**src/rtl/mem_issue_sched.sv**
```systemverilog
// Issue scheduler: splits a 4-lane bundle into groups holding at most one memory op
// and steers that op to output lane 4 through the pair-swap permutation controls.
module mem_issue_sched #(
    parameter logic [3:0] LD_OP = 4'b0100,
    parameter logic [3:0] ST_OP = 4'b0101,
    parameter int         CNT_W = 8
) (
    input  logic             clk,
    input  logic             rst,
    input  logic             bnd_vld,
    output logic             bnd_rdy,
    input  logic             in_1_vld,
    input  logic             in_2_vld,
    input  logic             in_3_vld,
    input  logic             in_4_vld,
    input  logic [3:0]       in_1_op,
    input  logic [3:0]       in_2_op,
    input  logic [3:0]       in_3_op,
    input  logic [3:0]       in_4_op,
    output logic             iss_vld,
    input  logic             iss_rdy,
    output logic             ins1_swap,
    output logic             ins2_swap,
    output logic             ins3_swap,
    output logic             ins4_swap,
    output logic [3:0]       iss_mask,
    output logic [CNT_W-1:0] split_cnt
);

    typedef enum logic {FRESH, PART} state_t;

    state_t           state_q;
    logic [3:0]       done_q, done_d;
    logic [CNT_W-1:0] split_cnt_q, split_cnt_d;

    logic [3:0] lane_vld;
    logic [3:0] lane_mem;
    logic [3:0] done_eff;
    logic [3:0] pend;
    logic [3:0] pend_mem;
    logic [3:0] grp;
    logic [1:0] m_lane;
    logic       mem_in_grp;
    logic       last_grp;
    logic       hs;
    logic [3:0] swap_raw;
    logic [3:0] mask_raw;

    function automatic logic is_mem(input logic vld, input logic [3:0] op);
        return vld && ((op == LD_OP) || (op == ST_OP));
    endfunction

    assign lane_vld = {in_4_vld, in_3_vld, in_2_vld, in_1_vld};
    assign lane_mem = {is_mem(in_4_vld, in_4_op), is_mem(in_3_vld, in_3_op),
                       is_mem(in_2_vld, in_2_op), is_mem(in_1_vld, in_1_op)};

    // done_q is only meaningful mid-split; in FRESH every valid lane is pending.
    assign done_eff = (state_q == PART) ? done_q : 4'b0000;
    assign pend     = lane_vld & ~done_eff;
    assign pend_mem = lane_mem & ~done_eff;

    // Group = pending lanes in program order up to (not including) the second memory op.
    always_comb begin
        logic seen;
        logic stop;
        grp        = 4'b0000;
        m_lane     = 2'd3;
        mem_in_grp = 1'b0;
        seen       = 1'b0;
        stop       = 1'b0;
        for (int i = 0; i < 4; i++) begin
            if (pend_mem[i] && seen) begin
                stop = 1'b1;
            end
            if (!stop) begin
                grp[i] = pend[i];
                if (pend_mem[i]) begin
                    seen       = 1'b1;
                    m_lane     = 2'(i);
                    mem_in_grp = 1'b1;
                end
            end
        end
    end

    // The memory lane is exchanged with lane 4; mask follows the same exchange.
    always_comb begin
        swap_raw = 4'b0000;
        mask_raw = grp;
        if (mem_in_grp && (m_lane != 2'd3)) begin
            swap_raw[m_lane] = 1'b1;
            swap_raw[3]      = 1'b1;
            mask_raw[m_lane] = grp[3];
            mask_raw[3]      = grp[m_lane];
        end
    end

    assign last_grp = (grp == pend);
    assign iss_vld  = bnd_vld & (pend != 4'b0000) & ~rst;
    assign hs       = iss_vld & iss_rdy;
    assign bnd_rdy  = bnd_vld & ~rst & ((pend == 4'b0000) | (hs & last_grp));

    assign ins1_swap = iss_vld & swap_raw[0];
    assign ins2_swap = iss_vld & swap_raw[1];
    assign ins3_swap = iss_vld & swap_raw[2];
    assign ins4_swap = iss_vld & swap_raw[3];
    assign iss_mask  = iss_vld ? mask_raw : 4'b0000;
    assign split_cnt = split_cnt_q;

    always_comb begin
        done_d      = done_eff;
        split_cnt_d = split_cnt_q;
        if (bnd_rdy) begin
            done_d = 4'b0000;
        end else if (hs) begin
            done_d = done_eff | grp;
            if (split_cnt_q != {CNT_W{1'b1}}) begin
                split_cnt_d = split_cnt_q + 1'b1;
            end
        end
    end

    always_ff @(posedge clk) begin
        if (rst) begin
            state_q     <= FRESH;
            done_q      <= 4'b0000;
            split_cnt_q <= '0;
        end else begin
            done_q      <= done_d;
            split_cnt_q <= split_cnt_d;
            state_q     <= (done_d == 4'b0000) ? FRESH : PART;
        end
    end

endmodule

```
**config.mk**
```make
export PLATFORM = asap7
export DESIGN_NAME = mem_issue_sched
export DESIGN_NICKNAME = d
export VERILOG_FILES = /design/src/rtl/mem_issue_sched.sv
export SDC_FILE = /design/constraint.sdc
export NUM_CORES = 1
export LEC_CHECK = 0
export BUFFER_PORTS_ARGS = -buffer_cell BUFx2_ASAP7_75t_R
export CORE_UTILIZATION = 30
export CORNER = BC
export DETAILED_ROUTE_END_ITERATION = 10
export HOLD_SLACK_MARGIN = 10.0
export PLACE_DENSITY = 0.57
export SYNTH_ARGS = -nofsm -noshare
export SYNTH_HDL_FRONTEND = slang
export SYNTH_SLANG_ARGS = --single-unit
```
**constraint.sdc**
```tcl
# times in ps, capacitances in fF
create_clock -name clk -period 310 [get_ports clk]
set_clock_uncertainty 10 [all_clocks]
set_input_delay 62 -clock clk [delete_from_list [all_inputs] [get_ports clk]]
set_output_delay 62 -clock clk [all_outputs]
set_load 10 [all_outputs]
```
After elaboration in Yosys (flattened, before gate mapping) --
Cells that the tools add are included.
Cells by class: add/subtract/negate cells 1, $lt $le $gt $ge 2, eq/ne operators 11, multiplexer cells 32, bitwise gates (word level) 17, reductions and logical operators 17
Operators with widths (count):
- 4-bit by 3-bit equality test with 1-bit output (second input constant) | 8
- 4-bit 2-to-1 mux | 6
- 1-bit 2-to-1 mux | 16
- 2-bit 2-to-1 mux | 7
- 1-bit bitwise AND | 10
- 1-bit logical AND | 9
- 8-bit by 1-bit adder with 8-bit output (second input constant) | 1
- 4-bit bitwise AND | 2
- 4-bit zero test | 2
- 8-bit inequality test (second input constant) | 1
- 4-bit bitwise mux | 1
- 1-bit logical OR | 4
- 4-bit inverter | 1
- 4-bit bitwise OR | 1
- 4-bit nonzero test | 1
- 3-bit equality test | 1
- 2-bit by 3-bit less-than comparator with 1-bit output (second input constant) | 1
- 3-bit AND reduction | 1
- 1-bit binary-select mux with 2-bit select | 1
- 1-bit demux with 2-bit select | 1
- 2-bit by 1-bit >= comparator with 1-bit output (second input constant) | 1
- 2-bit inequality test (second input constant) | 1
- 1-bit inverter | 2
- 1-bit bitwise OR | 1
Word-level totals: register bits 13, input port bits 24, output and inout port bits 18, logic and storage cells 83

Depth between registers and ports, before layout --
Gate-level depths: netlist of the first run.
word-level depth 21, depth in mapped cells 9, gate-level depth less buffers 8

Worst setup path after synthesis of the first run --
No wires, ideal clock.
path type in2out, start input in_3_vld, end output iss_mask[0], arrival 209.9 ps, required time 238.0 ps, slack 28.1 ps, cell stages on the path 6, buffers on the path 0, cells stage by stage OAI21x1 > OR4x1 > OA211x2 > OA21x2 > OR4x1 > AND3x1
Between the ends: cells in the longest elaborated chain, start to end 15, elaborated cells on any way between the ends 29, those cells by class order compare: 2; eq/ne: 1; mux: 16; bitwise: 4; reduce/logical: 6
RTL lines:
- start: declaration | line 14 | input logic in_3_vld,
- 1-bit logical AND | line 50 | return vld && ((op == LD_OP) || (op == ST_OP));
- 4-bit bitwise AND | line 60 | assign pend_mem = lane_mem & ~done_eff;
- 1-bit logical AND | line 72 | if (pend_mem[i] && seen) begin
- 1-bit 2-to-1 mux | line 72
- 1-bit 2-to-1 mux | line 75 | if (!stop) begin
- 1-bit logical AND | line 72
- 1-bit 2-to-1 mux | line 72
- 2-bit 2-to-1 mux | line 75
- 2-bit by 3-bit less-than comparator with 1-bit output (implied by the code) / 2-bit by 1-bit >= comparator with 1-bit output (equally long branches) | line 93 | mask_raw[m_lane] = grp[3];
- 1-bit logical AND (implied by the code) | line 93
- 1-bit 2-to-1 mux (implied by the code) | line 93
- 1-bit demux with 2-bit select | line 93
- 4-bit bitwise mux | line 93
- 4-bit 2-to-1 mux | line 90 | if (mem_in_grp && (m_lane != 2'd3)) begin
- 4-bit 2-to-1 mux * | line 107 | assign iss_mask = iss_vld ? mask_raw : 4'b0000;
- end: declaration | line 26 | output logic [3:0] iss_mask,
Mark *: on every way between the ends. The rest lies on a longest branch, timed or not.

Final worst setup path of the first run --
start register state_q, end output iss_mask[0]
Between the ends: cells in the longest elaborated chain, start to end 20, elaborated cells on any way between the ends 38, those cells by class order compare: 2; eq/ne: 1; mux: 24; bitwise: 5; reduce/logical: 6
RTL lines:
- start: declaration | line 32 | state_t state_q;
- start signal: assignment | line 131 | state_q <= (done_d == 4'b0000) ? FRESH : PART;
- 4-bit 2-to-1 mux * | line 58 | assign done_eff = (state_q == PART) ? done_q : 4'b0000;
- 4-bit inverter * | line 59, 60
- 4-bit bitwise AND | line 60
- 1-bit 2-to-1 mux | line 77 | if (pend_mem[i]) begin
- 1-bit logical AND | line 72
- 1-bit 2-to-1 mux | line 72
- 1-bit 2-to-1 mux | line 75
- 1-bit logical AND | line 72
- [... 4 more ...]
- 2-bit 2-to-1 mux | line 75
- 2-bit by 3-bit less-than comparator with 1-bit output (implied by the code) / 2-bit by 1-bit >= comparator with 1-bit output (equally long branches) | line 93
- 1-bit logical AND (implied by the code) | line 93
- 1-bit 2-to-1 mux (implied by the code) | line 93
- 1-bit demux with 2-bit select | line 93
- 4-bit bitwise mux | line 93
- 4-bit 2-to-1 mux | line 90
- 4-bit 2-to-1 mux * | line 107
Marks and branches as above.

==> metrics.txt, run 1 <==
# TYPE chip_impl_metric gauge
chip_impl_info{name="netlist_top_cells_area",value="DFFHQNx1_ASAP7_75t_R, AND3x1_ASAP7_75t_R, OA21x2_ASAP7_75t_R"} 1
chip_impl_metric{name="die_y",unit="um"} 8.80
chip_impl_metric{name="worstSkewPairLatency",unit="ps"} 31
chip_impl_metric{name="rows",unit=""} 24
chip_impl_metric{name="vias",unit=""} 1208
chip_impl_info{name="tritoncts",value="done"} 1
chip_impl_metric{name="async_flop_share",unit=""} 0
chip_impl_info{name="critical_path.cell_chain",value="OAI21x1, OR4x1, OA211x2, OA21x2, OR4x1, AND3x1, BUFx6f"} 1
chip_impl_metric{name="syn_inst",unit=""} 118
chip_impl_metric{name="finalCritPeriodShare",unit=""} 0.971
chip_impl_metric{name="insertedDiodeCount",unit=""} 0
chip_impl_metric{name="route.layer.m2.wl",unit="um"} 121
chip_impl_metric{name="grt_pass1_vias",unit=""} 1235
chip_impl_metric{name="m3_wirelength",unit="um"} 150
chip_impl_info{name="crit_path_top_delay_cell",value="DFFHQNx2_ASAP7_75t_R"} 1
chip_impl_metric{name="grt_start_max_net_pins",unit=""} 11
chip_impl_metric{name="timing_worst_slew_pin_value",unit="ps"} 41.9
chip_impl_metric{name="coreArea",unit="um^2"} 43.7
chip_impl_metric{name="synth-seq-area-share",unit=""} 0.273
chip_impl_metric{name="number_of_iterations_in_the_first_detailed_routing_pass",unit=""} 2
chip_impl_metric{name="synthesis.area",unit="um^2"} 13.9
chip_impl_info{name="main_flop_type_after_synthesis",value="DFFHQNx1_ASAP7_75t_R"} 1
chip_impl_metric{name="die-width",unit="um"} 8.80
chip_impl_metric{name="crit_path_max_incr_delay",unit="ps"} 49
chip_impl_metric{name="report.power.total",unit="mW"} 0.140
chip_impl_metric{name="cts-hold-fix-buffers",unit=""} 0
chip_impl_metric{name="fin_crit",unit="ps"} 301
chip_impl_info{name="rsz0062_at_grt",value="no"} 1
chip_impl_metric{name="synth.top_cell.area_share",unit=""} 0.273
chip_impl_metric{name="m4_wire_length",unit="um"} 37
chip_impl_metric{name="critical_path.max_fanout",unit=""} 5
chip_impl_metric{name="global_route_wire_length_before_repair",unit="um"} 540
chip_impl_metric{name="areaGrowthSynthToFinish",unit="%"} 34.7
chip_impl_metric{name="remaining_number_of_nets_flagged_by_the_antenna_check_after_routing",unit=""} 0
chip_impl_metric{name="place_hpwl",unit="um"} 269
chip_impl_metric{name="cts_num_sinks",unit=""} 13
chip_impl_metric{name="leakage",unit="nW"} 11.7
chip_impl_metric{name="gpl.final_weighted_congestion",unit=""} 0.514
chip_impl_info{name="cts-root-buf",value="BUFx2_ASAP7_75t_R"} 1
chip_impl_metric{name="clock_path_buffers",unit=""} 2
chip_impl_info{name="kind_of_capture_point_of_the_worst_setup_path",value="primary output"} 1
chip_impl_metric{name="worst-endpoint-arrival",unit="ps"} 229
chip_impl_metric{name="grt_usage",unit=""} 0.0532
chip_impl_metric{name="route.detailed.vias_per_inst",unit=""} 5.75
chip_impl_metric{name="nNetsFinal",unit=""} 187
chip_impl_metric{name="final_layout_size_suffix_gt1_frac",unit=""} 0.500
chip_impl_info{name="synthTopCellsByCount",value="DFFHQNx1_ASAP7_75t_R, INVx1_ASAP7_75t_R, AND3x1_ASAP7_75t_R"} 1
chip_impl_metric{name="port_buffers",unit=""} 37
chip_impl_info{name="worst_hold_path_type",value="flop to flop"} 1
chip_impl_metric{name="globalRoute.totalOverflow",unit=""} 0
chip_impl_metric{name="cap_viol_max_count",unit=""} 0
chip_impl_metric{name="cts_max_level",unit=""} 1
chip_impl_metric{name="finalMaxSlewViolations",unit=""} 0
chip_impl_metric{name="warnings_synthesis",unit=""} 1
chip_impl_metric{name="initial_utilization",unit=""} 0.317
chip_impl_info{name="status",value="complete, no violations"} 1
chip_impl_metric{name="cts-buffers-inserted",unit=""} 3
chip_impl_metric{name="fmaxAchievable",unit="MHz"} 3320
chip_impl_info{name="critPathLaunchType",value="flop"} 1
chip_impl_metric{name="synthDistinctLibCells",unit=""} 31
chip_impl_metric{name="setup_viol",unit=""} 0
chip_impl_info{name="largest_area_contributor_in_the_synthesized_netlist",value="DFFHQNx1_ASAP7_75t_R"} 1
chip_impl_metric{name="cts.clk_slew.worst_paths",unit="ps"} 18
chip_impl_info{name="critical-path-top-delay-family",value="simple AND/OR/NAND/NOR gates"} 1
chip_impl_metric{name="ioPinCount",unit=""} 42
chip_impl_metric{name="finalSetupTns",unit="ps"} 0
chip_impl_metric{name="drc",unit=""} 0
chip_impl_metric{name="postSynthNetCount",unit=""} 142
chip_impl_metric{name="fp.dieArea",unit="um^2"} 77.4
chip_impl_metric{name="routed_wire_length_per_instance",unit="um"} 1.54
chip_impl_metric{name="max-slew-margin-rel",unit=""} 0.869
chip_impl_metric{name="worst-endpoint-required",unit="ps"} 238
chip_impl_info{name="critical_path_class",value="flop to primary output"} 1
chip_impl_metric{name="largest_vdd_supply_drop",unit="uV"} 1020
chip_impl_info{name="crit_top_cell",value="OR4x1_ASAP7_75t_R"} 1
chip_impl_metric{name="detailedRoute.firstIterationViolations",unit=""} 8
chip_impl_metric{name="powerDensity",unit="mW/mm^2"} 7500
chip_impl_metric{name="final_hold_viol_count",unit=""} 0
chip_impl_metric{name="routed_wire_length",unit="um"} 324
chip_impl_metric{name="syn-mean-instance-area",unit="um^2"} 0.118
chip_impl_metric{name="postSynthRegisterBits",unit=""} 13
chip_impl_metric{name="timing.critical_path.buf_inv",unit=""} 1
## flip-flops by register name, summed over array words and instances, names as in the netlist
name       flops
split_cnt      8
done_q         4
state_q        1
## final timing paths
| kind | from | endpoint | slack (ps) | cells past startpoint |
|---|---|---|---|---|
| worst min register to register | split_cnt[7] | split_cnt[7] | 29 | 1 |
| worst max-delay path | state_q | iss_mask[0] | 9 | 7 |
| worst min-delay path | split_cnt[7] | split_cnt[7] | 29 | 1 |
| worst max register to register | state_q | split_cnt[5] | 78 | 7 |
## stage by stage
stage / hold WS (ps) / utilization / setup WS [ps] / cell area [um^2] / instances
5_1_grt: 30.9 / 0.427 / 1.02 / 18.7 / 210
3_3_place_gp: 28.4 / 0.411 / 3.44 / 18.0 / 204
4_1_cts: 29.1 / 0.421 / 0.642 / 18.4 / 208
3_5_place_dp: 29.0 / 0.411 / 2.55 / 18.0 / 204
2_1_floorplan: 27.1 / - / 28.1 / 13.9 / 118
6_report: 29.0 / 0.427 / 9.09 / 18.7 / 210
## area by class of cell
cell class / instances / area, um^2
Clock buffer: 4 / 0.292
Fill cell: 247 / 25.1
Inverter: 15 / 0.700
Multi-Input combinational cell: 88 / 9.17
Sequential cell: 13 / 3.81
Tap cell: 48 / 1.40
Timing Repair Buffer: 42 / 3.31
## kinds of logic (layout without fill, tap and decap cells)
group                      after synthesis  count (layout)  share of synthesized area
and+or+nand+nor                         51              51                      0.359
xor gates and xnor gates                 2               2                     0.0242
buffers and inverters                   17              61                     0.0673
adders and majority gates                1               1                    0.00946
AOI/OAI and AO/OA                       34              34                      0.267
DFF                                     13              13                      0.273
## routing by layer
layer,vias up,part of all wire,track usage
M5,0,0.046,0.0191
M4,15,0.11,0.0225
M3,69,0.46,0.109
M6,0,0,0
M1,507,-,-
M7,-,0,0
M2,617,0.37,0.108
## power by group
group          internal, mW  switching, mW
clock network        0.0172         0.0208
registers            0.0639       0.000704
logic                0.0162         0.0213
## layout by cell type, fill, tap and decap left out, drive strengths merged, types with 3 or more instances in the layout
| master | count |
|---|---|
| DFFHQN | 13 |
| BUF | 46 |
| INV | 15 |
| OR3 | 3 |
| OR4 | 5 |
| AND4 | 3 |
| AO32 | 3 |
| OAI21 | 4 |
| OA21 | 10 |
| OA211 | 4 |
| AO21 | 7 |
| AOI21 | 3 |
| AND3 | 12 |
| NOR2 | 9 |
| OR2 | 5 |
| NAND2 | 5 |
| AND2 | 5 |
## what timing repair did
item	4_1_cts	5_1_grt
setup endpoints to repair	3	4
setup buffers	0	2
pin swaps	2	5
endpoints found under the hold margin	0	0
resized for setup	6	5
cloned	0	0
Note: power is estimated with default switching activity, not from simulation.
==> run 2: changes to the inputs <==
--- a/config.mk
+++ b/config.mk
@@ -5,12 +5,13 @@
 export SDC_FILE = /design/constraint.sdc
 export NUM_CORES = 1
 export LEC_CHECK = 0
-export BUFFER_PORTS_ARGS = -buffer_cell BUFx2_ASAP7_75t_R
+export BUFFER_PORTS_ARGS = -buffer_cell BUFx4_ASAP7_75t_R
 export CORE_UTILIZATION = 30
 export CORNER = BC
 export DETAILED_ROUTE_END_ITERATION = 10
 export HOLD_SLACK_MARGIN = 10.0
 export PLACE_DENSITY = 0.57
+export SLEW_MARGIN = 30
 export SYNTH_ARGS = -nofsm -noshare
 export SYNTH_HDL_FRONTEND = slang
 export SYNTH_SLANG_ARGS = --single-unit
==> run 2 against run 1 <==
  * Non-clock buffer count rose by 1
  * Power up 2.7%
  * Largest power group unchanged
  * Critical path type unchanged
  * Flip-flop and latch count did not move
  * Sequential power barely moved
  * Register-to-register slack worse by 7 ps
==> metrics.txt, run 2 (synthesis gave the netlist of run 1 again) <==
# TYPE chip_impl_metric gauge
chip_impl_info{name="status",value="complete, no violations"} 1
chip_impl_metric{name="worst-endpoint-required",unit="ps"} 238
chip_impl_info{name="most-common-layout-cells",value="BUFx4_ASAP7_75t_R, INVx1_ASAP7_75t_R, DFFHQNx1_ASAP7_75t_R"} 1
chip_impl_metric{name="fmaxAchievable",unit="MHz"} 3290
chip_impl_metric{name="clock_path_buffers",unit=""} 2
chip_impl_metric{name="reg2reg_setup_slack",unit="ps"} 72
chip_impl_metric{name="grt_start_max_net_pins",unit=""} 11
chip_impl_metric{name="initial_utilization",unit=""} 0.317
chip_impl_metric{name="finalMaxSlewViolations",unit=""} 0
chip_impl_metric{name="number_of_iterations_in_the_first_detailed_routing_pass",unit=""} 2
chip_impl_metric{name="grt_usage",unit=""} 0.0531
chip_impl_metric{name="max_ffs_per_register",unit=""} 8
chip_impl_metric{name="setup_slack",unit="ps"} 6.12
chip_impl_metric{name="critical_path.max_fanout",unit=""} 5
chip_impl_metric{name="report.power.total",unit="mW"} 0.144
chip_impl_info{name="reg2reg_from",value="state_q"} 1
chip_impl_info{name="rsz0062_at_grt",value="yes"} 1
chip_impl_metric{name="rows",unit=""} 24
chip_impl_metric{name="ioPinCount",unit=""} 42
chip_impl_metric{name="final_hold_viol_count",unit=""} 0
chip_impl_metric{name="cts.clk_slew.worst_paths",unit="ps"} 18
chip_impl_metric{name="worst-endpoint-arrival",unit="ps"} 232
chip_impl_metric{name="cts-buffers-inserted",unit=""} 3
chip_impl_metric{name="largest_vdd_supply_drop",unit="uV"} 1350
chip_impl_metric{name="cap_viol_max_count",unit=""} 0
chip_impl_info{name="tritoncts",value="done"} 1
chip_impl_info{name="kind_of_capture_point_of_the_worst_setup_path",value="primary output"} 1
chip_impl_metric{name="vias",unit=""} 1230
chip_impl_info{name="critical_path_class",value="flop to primary output"} 1
chip_impl_metric{name="routed_wire_length",unit="um"} 323
chip_impl_metric{name="worst_r2r_path_depth",unit=""} 8
chip_impl_metric{name="die_y",unit="um"} 8.80
chip_impl_metric{name="die-width",unit="um"} 8.80
chip_impl_metric{name="cts_num_sinks",unit=""} 13
chip_impl_info{name="critPathLaunchType",value="flop"} 1
chip_impl_metric{name="powerDensity",unit="mW/mm^2"} 7290
chip_impl_metric{name="finalCritPeriodShare",unit=""} 0.980
chip_impl_metric{name="route.detailed.vias_per_inst",unit=""} 5.83
chip_impl_metric{name="remaining_number_of_nets_flagged_by_the_antenna_check_after_routing",unit=""} 0
chip_impl_metric{name="cts_max_level",unit=""} 1
chip_impl_metric{name="coreArea",unit="um^2"} 43.7
chip_impl_metric{name="globalRoute.totalOverflow",unit=""} 0
chip_impl_metric{name="routed_wire_length_per_instance",unit="um"} 1.53
chip_impl_metric{name="global_route_wire_length_before_repair",unit="um"} 531
chip_impl_metric{name="finalInstanceArea",unit="um^2"} 19.8
chip_impl_metric{name="place_hpwl",unit="um"} 267
chip_impl_metric{name="fin_crit",unit="ps"} 304
chip_impl_info{name="cp-endpoint",value="iss_mask[0]"} 1
chip_impl_metric{name="areaGrowthSynthToFinish",unit="%"} 42.5
chip_impl_metric{name="grt_pass1_vias",unit=""} 1210
chip_impl_info{name="worst_hold_path_type",value="flop to flop"} 1
chip_impl_metric{name="gpl.final_weighted_congestion",unit=""} 0.501
chip_impl_metric{name="insertedDiodeCount",unit=""} 0
chip_impl_metric{name="final_layout_size_suffix_gt1_frac",unit=""} 0.503
chip_impl_info{name="critical_path.reg2reg.endpoint",value="split_cnt[5]"} 1
chip_impl_metric{name="port_buffers",unit=""} 37
chip_impl_metric{name="timing_worst_slew_pin_value",unit="ps"} 41.5
chip_impl_metric{name="nNetsFinal",unit=""} 188
chip_impl_metric{name="detailedRoute.firstIterationViolations",unit=""} 7
chip_impl_metric{name="max-slew-margin-rel",unit=""} 0.870
chip_impl_metric{name="fp.dieArea",unit="um^2"} 77.4
chip_impl_metric{name="placed_cell_area",unit="um^2"} 19.2
chip_impl_info{name="most_frequent_standard_cell_in_the_layout_excluding_fill_and_tap_cells",value="BUFx4_ASAP7_75t_R"} 1
chip_impl_metric{name="pre_cts_slack",unit="ps"} 1.08
chip_impl_metric{name="drc",unit=""} 0
chip_impl_info{name="cts-root-buf",value="BUFx2_ASAP7_75t_R"} 1
chip_impl_metric{name="leakage",unit="nW"} 13.0
chip_impl_info{name="setup.worst_path.start",value="state_q"} 1
chip_impl_metric{name="worstSkewPairLatency",unit="ps"} 31
chip_impl_metric{name="setup_viol",unit=""} 0
[run 2: cell count changes in the layout (fill, tap and decap cells not counted), sizes merged]
cell  before  now
BUF       46   47
[run 2: what timing repair did]
item / in CTS / in global routing
resized for setup: 1 / 6
hold buffers: 0 / 0
setup endpoints to repair: 4 / 3
setup buffers: 2 / 0
pin swaps: 2 / 1
[run 2: where the power goes]
part	total, mW	internal (mW)	leakage [nW]	switching [mW]
sequential	0.0646	0.0639	2.19	0.000718
clock	0.0378	0.0172	0.174	0.0207
combinational	0.0415	0.0202	10.6	0.0213
[run 2: stage by stage]
| step | utilization | setup TNS [ps] | std cells | hold slack [ps] |
|---|---|---|---|---|
| floorplan | - | 0 | 118 | 27.1 |
| global placement | 0.438 | 0 | 205 | 28.6 |
| detailed placement | 0.438 | 0 | 205 | 29.0 |
| CTS | 0.449 | 0 | 211 | 29.1 |
| global route | 0.452 | -0.411 | 211 | 30.6 |
| finish | 0.452 | 0 | 211 | 28.4 |
[run 2: per-layer routing]
layer / up-vias / wire length (um) / track usage
M1: 510 / - / -
M2: 640 / 127 / 0.108
M3: 65 / 154 / 0.108
M4: 15 / 30 / 0.0225
M5: 0 / 10 / 0.0191
M6: 0 / 0 / 0
M7: - / 0 / 0
[run 2: worst min path at each step]
stage | startpoint | end | slack [ps] | cells after the start
after floorplan | split_cnt[7] | split_cnt[7] | 27 | 1
after global placement | split_cnt[4] | split_cnt[4] | 29 | 1
after detailed placement | split_cnt[7] | split_cnt[7] | 29 | 1
after CTS | split_cnt[7] | split_cnt[7] | 29 | 1
after global routing | split_cnt[7] | split_cnt[7] | 31 | 1
final | split_cnt[7] | split_cnt[7] | 28 | 1
[run 2: cell type report]
cell class / instances / area [um^2]
tap: 48 / 1.40
multi-input combinational: 88 / 9.17
clock buffer: 4 / 0.292
fill: 244 / 24.0
timing repair buffer: 43 / 4.39
sequential: 13 / 3.81
inverter: 15 / 0.700
[run 2: critical path: stages (launching register included)]
cell and delay, ps:
DFFHQNx2_ASAP7_75t_R 50, OAI21x1_ASAP7_75t_R 10, OR4x1_ASAP7_75t_R 31, OA211x2_ASAP7_75t_R 30, OA21x2_ASAP7_75t_R 21, OR4x1_ASAP7_75t_R 27
AND3x1_ASAP7_75t_R 15, BUFx6f_ASAP7_75t_R 16
==> run 3: changes to the inputs <==
--- a/config.mk
+++ b/config.mk
@@ -6,11 +6,11 @@
 export NUM_CORES = 1
 export LEC_CHECK = 0
 export BUFFER_PORTS_ARGS = -buffer_cell BUFx4_ASAP7_75t_R
-export CORE_UTILIZATION = 30
+export CORE_UTILIZATION = 49
 export CORNER = BC
 export DETAILED_ROUTE_END_ITERATION = 10
 export HOLD_SLACK_MARGIN = 10.0
-export PLACE_DENSITY = 0.57
+export PLACE_DENSITY = 0.91
 export SLEW_MARGIN = 30
 export SYNTH_ARGS = -nofsm -noshare
 export SYNTH_HDL_FRONTEND = slang
==> run 3 against run 2 <==
  * Die area fell by 31%
  * Critical path depth did not move
  * Highest routed layer unchanged
  * Final area fell by 0.81%
  * Setup slack got worse by 0.63 ps
  * Largest cell class unchanged
  * Fmax fell by 0.21%
  * Global-route usage rose by 3.1 points
  * Core utilization rose by 27 points
  * Via count rose by 3.4%
  * Wire length rose by 4.0%
  * Flip-flop and latch count did not move
  * Largest power group unchanged
==> metrics.txt, run 3 (synthesis gave the netlist of run 1 again) <==
# TYPE chip_impl_metric gauge
chip_impl_metric{name="hold_slack",unit="ps"} 29.3
chip_impl_metric{name="timing_worst_slew_pin_value",unit="ps"} 44.9
chip_impl_info{name="cts-root-buf",value="BUFx2_ASAP7_75t_R"} 1
chip_impl_metric{name="grt_usage",unit=""} 0.0837
chip_impl_metric{name="leakage",unit="nW"} 13.1
chip_impl_metric{name="fp.dieArea",unit="um^2"} 53.6
chip_impl_info{name="whs_endpoint",value="split_cnt[4]"} 1
chip_impl_metric{name="route.detailed.vias_per_inst",unit=""} 6.33
chip_impl_metric{name="globalRoute.totalOverflow",unit=""} 0
chip_impl_metric{name="drc",unit=""} 0
chip_impl_metric{name="grt_pass1_vias",unit=""} 1279
chip_impl_metric{name="report.power.total",unit="mW"} 0.146
chip_impl_info{name="critical_path.reg2reg.endpoint",value="split_cnt[5]"} 1
chip_impl_info{name="reg2reg_from",value="state_q"} 1
chip_impl_metric{name="grt_start_max_net_pins",unit=""} 11
chip_impl_info{name="critPathLaunchType",value="flop"} 1
chip_impl_metric{name="cts_num_sinks",unit=""} 13
chip_impl_metric{name="critical_path.max_fanout",unit=""} 6
chip_impl_info{name="crit_path_top_delay_cell",value="DFFHQNx2_ASAP7_75t_R"} 1
chip_impl_metric{name="areaGrowthSynthToFinish",unit="%"} 41.3
chip_impl_metric{name="number_of_iterations_in_the_first_detailed_routing_pass",unit=""} 2
chip_impl_metric{name="cts_max_level",unit=""} 1
chip_impl_metric{name="rows",unit=""} 19
chip_impl_metric{name="worst-endpoint-arrival",unit="ps"} 233
chip_impl_info{name="status",value="complete, no violations"} 1
chip_impl_info{name="critical_path_class",value="flop to primary output"} 1
chip_impl_metric{name="die-width",unit="um"} 7.32
chip_impl_metric{name="worstHoldPathCells",unit=""} 1
chip_impl_info{name="kind_of_capture_point_of_the_worst_setup_path",value="primary output"} 1
chip_impl_metric{name="cap_viol_max_count",unit=""} 0
chip_impl_info{name="worst_hold_path_type",value="flop to flop"} 1
chip_impl_metric{name="insertedDiodeCount",unit=""} 0
chip_impl_metric{name="detailedRoute.firstIterationViolations",unit=""} 20
chip_impl_metric{name="finalCritPeriodShare",unit=""} 0.982
chip_impl_metric{name="worstSkewPairLatency",unit="ps"} 31
chip_impl_metric{name="global_route_wire_length_before_repair",unit="um"} 563
chip_impl_metric{name="worst-endpoint-required",unit="ps"} 238
chip_impl_metric{name="clock_path_buffers",unit=""} 2
chip_impl_info{name="most_frequent_standard_cell_in_the_layout_excluding_fill_and_tap_cells",value="BUFx4_ASAP7_75t_R"} 1
chip_impl_metric{name="largest_vdd_supply_drop",unit="uV"} 3930
chip_impl_metric{name="gpl.final_weighted_congestion",unit=""} 0.506
chip_impl_metric{name="powerDensity",unit="mW/mm^2"} 7430
chip_impl_metric{name="finalInstanceArea",unit="um^2"} 19.6
chip_impl_info{name="rsz0062_at_grt",value="yes"} 1
chip_impl_metric{name="coreArea",unit="um^2"} 27.1
chip_impl_metric{name="routed_wire_length",unit="um"} 336
chip_impl_metric{name="fin_crit",unit="ps"} 305
chip_impl_metric{name="route.layer.m2.wl",unit="um"} 108
chip_impl_metric{name="cts.clk_slew.worst_paths",unit="ps"} 17
chip_impl_metric{name="cts-buffers-inserted",unit=""} 3
chip_impl_metric{name="max-slew-margin-rel",unit=""} 0.860
chip_impl_metric{name="place_hpwl",unit="um"} 268
chip_impl_metric{name="finalMaxSlewViolations",unit=""} 0
chip_impl_metric{name="die_y",unit="um"} 7.32
chip_impl_metric{name="vias",unit=""} 1272
chip_impl_metric{name="final_hold_viol_count",unit=""} 0
chip_impl_metric{name="worst_r2r_path_depth",unit=""} 7
chip_impl_metric{name="port_buffers",unit=""} 37
chip_impl_info{name="most-common-layout-cells",value="BUFx4_ASAP7_75t_R, INVx1_ASAP7_75t_R, DFFHQNx1_ASAP7_75t_R"} 1
chip_impl_info{name="crit_top_cell",value="OA21x2_ASAP7_75t_R"} 1
chip_impl_info{name="critical-path-top-delay-family",value="compound AO/OA/AOI/OAI gates"} 1
chip_impl_metric{name="placed_cell_area",unit="um^2"} 18.7
chip_impl_metric{name="initial_utilization",unit=""} 0.511
chip_impl_metric{name="m3_wirelength",unit="um"} 170
chip_impl_metric{name="m4_wire_length",unit="um"} 39
chip_impl_metric{name="routed_wire_length_per_instance",unit="um"} 1.67
chip_impl_metric{name="timing.critical_path.buf_inv",unit=""} 1
chip_impl_metric{name="crit_path_max_incr_delay",unit="ps"} 52
chip_impl_metric{name="max_ffs_per_register",unit=""} 8
chip_impl_metric{name="reg2reg_setup_slack",unit="ps"} 76
chip_impl_metric{name="fmaxAchievable",unit="MHz"} 3280
chip_impl_metric{name="remaining_number_of_nets_flagged_by_the_antenna_check_after_routing",unit=""} 0
chip_impl_metric{name="setup_viol",unit=""} 0
chip_impl_info{name="tritoncts",value="done"} 1
chip_impl_metric{name="ioPinCount",unit=""} 42
chip_impl_info{name="holdCritStartpoint",value="split_cnt[4]"} 1
chip_impl_info{name="critical_path.cell_chain",value="OA21x2, NAND3x2, OA211x2, OA21x2, AO21x1, AND3x1, BUFx4"} 1
chip_impl_metric{name="final_layout_size_suffix_gt1_frac",unit=""} 0.509
chip_impl_metric{name="nNetsFinal",unit=""} 188
run 3: changes by cell type in the layout (fill, tap and decap cells not counted):
cell                 delta
NAND3x1_ASAP7_75t_R     -1
NAND3x2_ASAP7_75t_R     +1
run 3: how the worst max path moves through the flow:
stage                         from           to  slack (ps)  cells after the start
after floorplan           in_3_vld  iss_mask[0]          28                      6
after global placement    in_3_vld  iss_mask[0]           2                      8
after detailed placement  in_3_vld  iss_mask[2]         0.5                      8
after CTS                  state_q  iss_mask[0]           1                      7
after global routing       state_q  iss_mask[1]          -1                      7
final                      state_q  iss_mask[1]           5                      7
run 3: layout make-up:
type | count | area [um^2]
multi-input cells | 88 | 9.30
clock buffers | 4 | 0.292
inverters | 15 | 0.700
fillers | 127 | 7.55
repair buffers | 43 | 4.39
well taps | 38 | 1.11
flip-flops and latches | 13 | 3.81
run 3: per-layer routing:
metal | global-route usage | part of all wire
M7 | 0 | 0
M6 | 0 | 0
M5 | 0.0274 | 0.054
M4 | 0.0325 | 0.12
M3 | 0.177 | 0.51
M2 | 0.170 | 0.32
run 3: stage by stage:
stage	cells	setup TNS, ps	utilization	setup slack (ps)
floorplan	118	0	-	28.1
global placement	193	0	0.689	1.59
detailed placement	193	0	0.689	0.511
CTS	200	0	0.719	1.02
global route	201	-0.968	0.722	-0.968
finish	201	0	0.722	5.49
run 3: timing repair:
| item | CTS | global route |
|---|---|---|
| pin swaps | 3 | 2 |
| hold buffers | 0 | 0 |
| gates resized for setup | 8 | 0 |
| setup endpoints to repair | 4 | 4 |
| setup buffers | 3 | 1 |
| gates cloned | 0 | 0 |
run 3: report_power, final:
group | leakage (nW) | switching [mW] | internal (mW)
Clock | 0.174 | 0.0210 | 0.0172
Sequential | 2.19 | 0.000779 | 0.0639
Combinational | 10.8 | 0.0222 | 0.0204
